**config.mk**
```make
export PLATFORM = asap7
export DESIGN_NAME = aes_block_assembler
export DESIGN_NICKNAME = d
export VERILOG_FILES = /design/src/rtl/aes_block_assembler.sv
export SDC_FILE = /design/constraint.sdc
export NUM_CORES = 1
export LEC_CHECK = 0
export ABC_AREA = 1
export BUFFER_PORTS_ARGS = -buffer_cell BUFx3_ASAP7_75t_R
export CAP_MARGIN = 10
export CORE_UTILIZATION = 50
export CORNER = BC
export CTS_BUF_LIST = BUFx8_ASAP7_75t_R
export DETAILED_ROUTE_END_ITERATION = 10
export PLACE_DENSITY = 0.77
export SLEW_MARGIN = 30
export SYNTH_ARGS = -nofsm -noshare
export SYNTH_HDL_FRONTEND = slang
export SYNTH_SLANG_ARGS = --single-unit
```
**constraint.sdc**
```tcl
# times in ps, capacitances in fF
create_clock -name clk -period 209 [get_ports clk]
set_input_delay 41.8 -clock clk [delete_from_list [all_inputs] [get_ports clk]]
set_output_delay 41.8 -clock clk [all_outputs]
set_load 0.5 [all_outputs]
```
**src/rtl/aes_block_assembler.sv**
```systemverilog
`default_nettype none
// ============================================================================
// Module   : aes_block_assembler
// Purpose  : Packs USB DATAx payload bytes, delivered one per enable_data
//            strobe from the PID decoder, into BLOCK_BYTES-wide AES input
//            blocks. Each completed block is handed to the AES core through a
//            valid/ready handshake. One block of buffering (assembly register
//            plus output holding register) lets reception continue while the
//            core is busy. A byte that arrives while both registers are full
//            is dropped and latches the sticky overrun flag.
// Build    : Define PKCS_PAD_EN to have flush PKCS#7-pad and emit the partial
//            block. Without it, flush discards the partial block.
// Ports    : clk          system clock
//            n_rst        asynchronous active-low reset
//            enable_data  one-cycle strobe, rcv_data holds a payload byte
//            rcv_data     received payload byte
//            flush        one-cycle end-of-stream strobe
//            block_ready  AES core accepts block_data this cycle
//            block_data   assembled block, first byte in the MSB byte lane
//            block_valid  block_data holds an unconsumed block
//            byte_count   bytes currently in the assembly register
//            overrun      sticky byte-dropped flag, cleared only by reset
// Revision : 1.0 - initial release
// ============================================================================
module aes_block_assembler #(
  parameter int BLOCK_BYTES = 16,
  parameter int CNT_W       = 5
) (
  input  logic                     clk,
  input  logic                     n_rst,
  input  logic                     enable_data,
  input  logic [7:0]               rcv_data,
  input  logic                     flush,
  input  logic                     block_ready,
  output logic [8*BLOCK_BYTES-1:0] block_data,
  output logic                     block_valid,
  output logic [CNT_W-1:0]         byte_count,
  output logic                     overrun
);

  localparam int BW = 8 * BLOCK_BYTES;
  localparam logic [CNT_W-1:0] FULL_CNT = CNT_W'(BLOCK_BYTES);

  typedef enum logic [0:0] {
    FILL = 1'b0,
    HOLD = 1'b1
  } state_t;

  state_t           state_q, state_d;
  logic [BW-1:0]    asm_q, asm_d;
  logic [CNT_W-1:0] cnt_q, cnt_d;
  logic [BW-1:0]    out_q, out_d;
  logic             valid_q, valid_d;
  logic             ovr_q, ovr_d;

  // Working copies of the assembly register after this cycle's byte and
  // flush have been applied, before deciding where the result goes.
  logic [BW-1:0]    asm_tmp;
  logic [CNT_W-1:0] cnt_tmp;
  logic             complete;
  logic             out_free;
`ifdef PKCS_PAD_EN
  logic [7:0]       pad_byte;
`endif

  always_ff @(posedge clk or negedge n_rst) begin
    if (!n_rst) begin
      state_q <= FILL;
      asm_q   <= '0;
      cnt_q   <= '0;
      out_q   <= '0;
      valid_q <= 1'b0;
      ovr_q   <= 1'b0;
    end else begin
      state_q <= state_d;
      asm_q   <= asm_d;
      cnt_q   <= cnt_d;
      out_q   <= out_d;
      valid_q <= valid_d;
      ovr_q   <= ovr_d;
    end
  end

  always_comb begin
    state_d  = state_q;
    asm_d    = asm_q;
    cnt_d    = cnt_q;
    out_d    = out_q;
    valid_d  = valid_q;
    ovr_d    = ovr_q;
    asm_tmp  = asm_q;
    cnt_tmp  = cnt_q;
    complete = 1'b0;
`ifdef PKCS_PAD_EN
    pad_byte = 8'h00;
`endif

    // The output register can take a new block this edge if it is empty or
    // its current block is being accepted right now.
    out_free = !valid_q || block_ready;

    if (valid_q && block_ready) begin
      valid_d = 1'b0;
    end

    case (state_q)
      FILL: begin
        if (enable_data) begin
          for (int i = 0; i < BLOCK_BYTES; i++) begin
            if (CNT_W'(i) == cnt_q) begin
              asm_tmp[8*(BLOCK_BYTES-1-i) +: 8] = rcv_data;
            end
          end
          cnt_tmp = cnt_q + CNT_W'(1);
        end

        complete = (cnt_tmp == FULL_CNT);

        // Flush acts on the post-capture contents; a byte that completes
        // the block takes priority and flush then has nothing left to do.
        if (flush && !complete) begin
`ifdef PKCS_PAD_EN
          pad_byte = 8'(BLOCK_BYTES - int'(cnt_tmp));
          for (int i = 0; i < BLOCK_BYTES; i++) begin
            if (CNT_W'(i) >= cnt_tmp) begin
              asm_tmp[8*(BLOCK_BYTES-1-i) +: 8] = pad_byte;
            end
          end
          complete = 1'b1;
`else
          asm_tmp = '0;
          cnt_tmp = '0;
`endif
        end

        if (complete) begin
          if (out_free) begin
            out_d   = asm_tmp;
            valid_d = 1'b1;
            asm_d   = '0;
            cnt_d   = '0;
          end else begin
            asm_d   = asm_tmp;
            cnt_d   = FULL_CNT;
            state_d = HOLD;
          end
        end else begin
          asm_d = asm_tmp;
          cnt_d = cnt_tmp;
        end
      end

      HOLD: begin
        // No room anywhere: the byte is lost, even on the exit edge.
        if (enable_data) begin
          ovr_d = 1'b1;
        end
        // block_valid is necessarily 1 here, so ready alone means transfer.
        if (block_ready) begin
          out_d   = asm_q;
          valid_d = 1'b1;
          asm_d   = '0;
          cnt_d   = '0;
          state_d = FILL;
        end
      end

      default: begin
        state_d = FILL;
      end
    endcase
  end

  assign block_data  = out_q;
  assign block_valid = valid_q;
  assign byte_count  = cnt_q;
  assign overrun     = ovr_q;

endmodule
`default_nettype wire

```
==> impl_results.md <==
- DRC viols: 0
- Core Footprint: 519.3 um2
- Class of the worst hold path: primary input to flop
- DR iter-0 viols: 239
- Post-Layout Cell Count: 2622
- Fraction of registers with async set/reset: 100.0%
- TritonCTS buffer count: 34
- Clk pwr share: 40.3%
- Area of the die: 622.7 um2
- First-pass GRT wire length: 9468 um
- Worst reg2reg endpoint: block_data[23]
- Hold Fails Final Rpt: 0
- Post-layout min period: 243.3 ps
- Initial core utilization: 50.74%
- Antenna Nets Post-Route: 0
- Fmax achieved: 4.110 GHz
- Worst setup margin: -34.30 ps
- CP endpoint kind: flop
- Reg power frac: 35.7%
- Remaining Overflow, GRT: 0
- Detailed Routing Iterations Pass 1: 4
- Routability-driven placement congestion ratio: 0.5577
- Worst-Margin Slew: 156.0 ps
- Hold WS: 5.740 ps
- R2r startpoint: byte_count[1]
- CTS HTree Levels: 2
- Critical Path AT: 291 ps
- Port bufs: 147
- P_leak: 0.1814 uW
- Synth Instances: 1937
- Nets: 2445
- Sequential fraction of the synthesis area: 37.99%
- R2R cell count: 11
- Crit path capture: block_data[23]
- Die height: 24.95 um
- DR vias: 19330
- Clk Latency, worst-skew pair: 63 ps
- Clock root buffer: BUFx8
- Clock sink count: 264
- Startpoint class of the critical path: flop
- Combinational cell fraction of total power: 24.0%
- Setup violators final: 259
- Top post-synthesis cells by area: DFFASRHQNx1, AOI21x1, NOR2x1
- CP Launch Point: byte_count[1]
- Synth cell types: 29
- Synthesis-to-layout area growth: 20.69%
- WP data required: 256 ps
- Ys Warns: 1
- Failing checks: setup timing
- RSZ-0062 raised after global routing: true
- Mapped cell area: 263.5 um2
- Cell Pwr Density: 13030 nW/um2
- CTS tree: built
- Max Clock Skew: 4.513 ps
- Net Sw Frac: 32.82%
- Io pins: 148
- # diodes: 0
- DP Area: 299.7 um2
- Commonest register cell after synthesis: DFFASRHQNx1
- Fin area: 318.0 um2
- Status: complete, but fails checks
- Rows: 84
- Wirelength per Cell: 2.303 um
- Post-Place Cells: 2534
- Drt via density: 7.370
- Largest net degree at the start of global routing: 130
- Vias in the first global route: 17800
- Worst rel slew slack: 51.25%
- Critical path type: flop to flop
- Synth Area per Inst: 0.1360 um2
- Ratio of cells with drive above 1 in the final layout: 18.46%
- Die Width: 24.95 um
- P_sw: 1359 uW
- CP max FO: 15
- Worst vdd ir: 5.055 mV
- Internal Power: 2783 uW
- Leading area contributor after synthesis: DFFASRHQNx1
- Detailed-placement wirelength estimate: 4119 um
- Slew Viols, Final: 0
- Clock-pin transition on the worst setup and hold timing paths: 12 ps
- Routed WL: 6039 um
- R2r setup slk: -34 ps
- Tcrit/Tclk final: 116.4%
- Clk buf depth: 3
- Max Cap Viol: 0
- Overall Global Routing Usage: 11.77%
- Synth top area share: 37.99%
- #FFs+latches synth: 264
==> layer usage <==
layer  vias to the layer above  GRT usage (%)  wire length [um]
M7                           -              0                 0
M6                           0              0                 0
M5                           0          1.788               125
M4                         142          3.117               791
M3                        1286          24.15              3033
M2                       10870          28.39              2088
M1                        7025              -                 -
==> logic make-up (layout without fill, tap and decap cells) <==
kind of cell	Yosys count	in the layout	share of synthesized area [%]
AO/OA/AOI/OAI	788	788	36.27
XOR/XNOR	3	3	0.1826
buffers and inverters	460	714	11.16
flip-flops	264	264	37.99
other	1	264	0.01660
AND/OR/NAND/NOR	421	421	14.39
==> worst min path at each step <==
stage,startpoint,end,slack [ps],cells past startpoint
floorplan,n_rst,asm_q[0],25,0
global placement,asm_q[1],asm_q[1],43,1
detailed placement,asm_q[7],asm_q[7],43,1
CTS,n_rst,block_data[12],1,2
global route,enable_data,overrun,2,2
finish,block_ready,block_valid,6,4
==> sequential cells by signal (all words and copies together), names as in the netlist <==
name         cells
state_q          1
block_valid      1
asm_q          128
byte_count       5
block_data     128
overrun          1
==> power by group through the flow <==
stage / registers, uW / logic, uW / clock network (uW)
floorplan: 1500 / 600 / 0
global placement: 1510 / 980 / 0
detailed placement: 1510 / 990 / 0
CTS: 1480 / 997 / 1680
global route: 1490 / 1050 / 1750
finish: 1480 / 992 / 1670
==> synthesized netlist by cell type, types with 2 or more instances <==
library cell / number
NAND3x2: 3
BUFx4f: 15
INVx1: 285
XNOR2x2: 2
AND3x1: 3
BUFx5: 7
OAI22x1: 129
INVx2: 4
BUFx2: 97
BUFx4: 5
AO21x1: 4
BUFx6f: 9
NOR2x1: 386
NAND2x1: 22
AO32x1: 4
DFFASRHQNx1: 264
AND2x2: 2
OAI21x1: 262
BUFx12f: 11
AOI21x1: 389
BUFx3: 26
==> layout by cell type, fill, tap and decap left out, drive strengths merged <==
| cell type | count |
|---|---|
| AND2 | 2 |
| AND3 | 3 |
| AO21 | 4 |
| AO32 | 4 |
| AOI21 | 389 |
| BUF | 409 |
| DFFASRHQN | 264 |
| INV | 305 |
| NAND2 | 23 |
| NAND3 | 4 |
| NOR2 | 387 |
| NOR3 | 2 |
| OAI21 | 262 |
| OAI22 | 129 |
| TIEHI | 264 |
| XNOR2 | 2 |
| XOR2 | 1 |
==> stage by stage <==
stage               setup TNS, ps  power, uW  setup slack, ps  utilization [%]
floorplan                   -2886       2102           -14.08                -
global placement            -6636       2487           -34.52            57.72
detailed placement          -7428       2498           -36.84            57.72
CTS                         -5195       4155           -24.63            60.70
global route                -8310       4283           -38.01            61.23
finish                      -6942       4142           -34.30            61.23
==> final cells by class <==
class / count / area, um2
Clock inverter: 15 / 0.7727
Timing Repair Buffer: 366 / 45.11
Fill cell: 2556 / 201.3
Tie cell: 264 / 11.55
Inverter: 290 / 13.02
Multi-Input combinational cell: 1212 / 135.0
Tap cell: 168 / 4.899
Sequential cell: 264 / 100.1
Clock buffer: 43 / 7.523
==> critical path: stages (launching register included) <==
cell and delay, ps:
DFFASRHQNx1 42, BUFx6f 19, NOR2x1 15, AOI21x1 15
INVx1 11, AOI21x1 16, NAND3x2 13, BUFx6f 20
BUFx12f 21, AOI21x1 16, AOI21x1 11, OAI21x1 12
==> timing repair <==
action	in CTS	in global routing
endpoints found under the setup margin	260	262
pin swaps	18	15
resized for setup	102	37
hold buffers	2	1
hold endpoints to repair	34	3
setup buffers	8	7
cloned	7	6
Power figures use the tool's default switching activity.
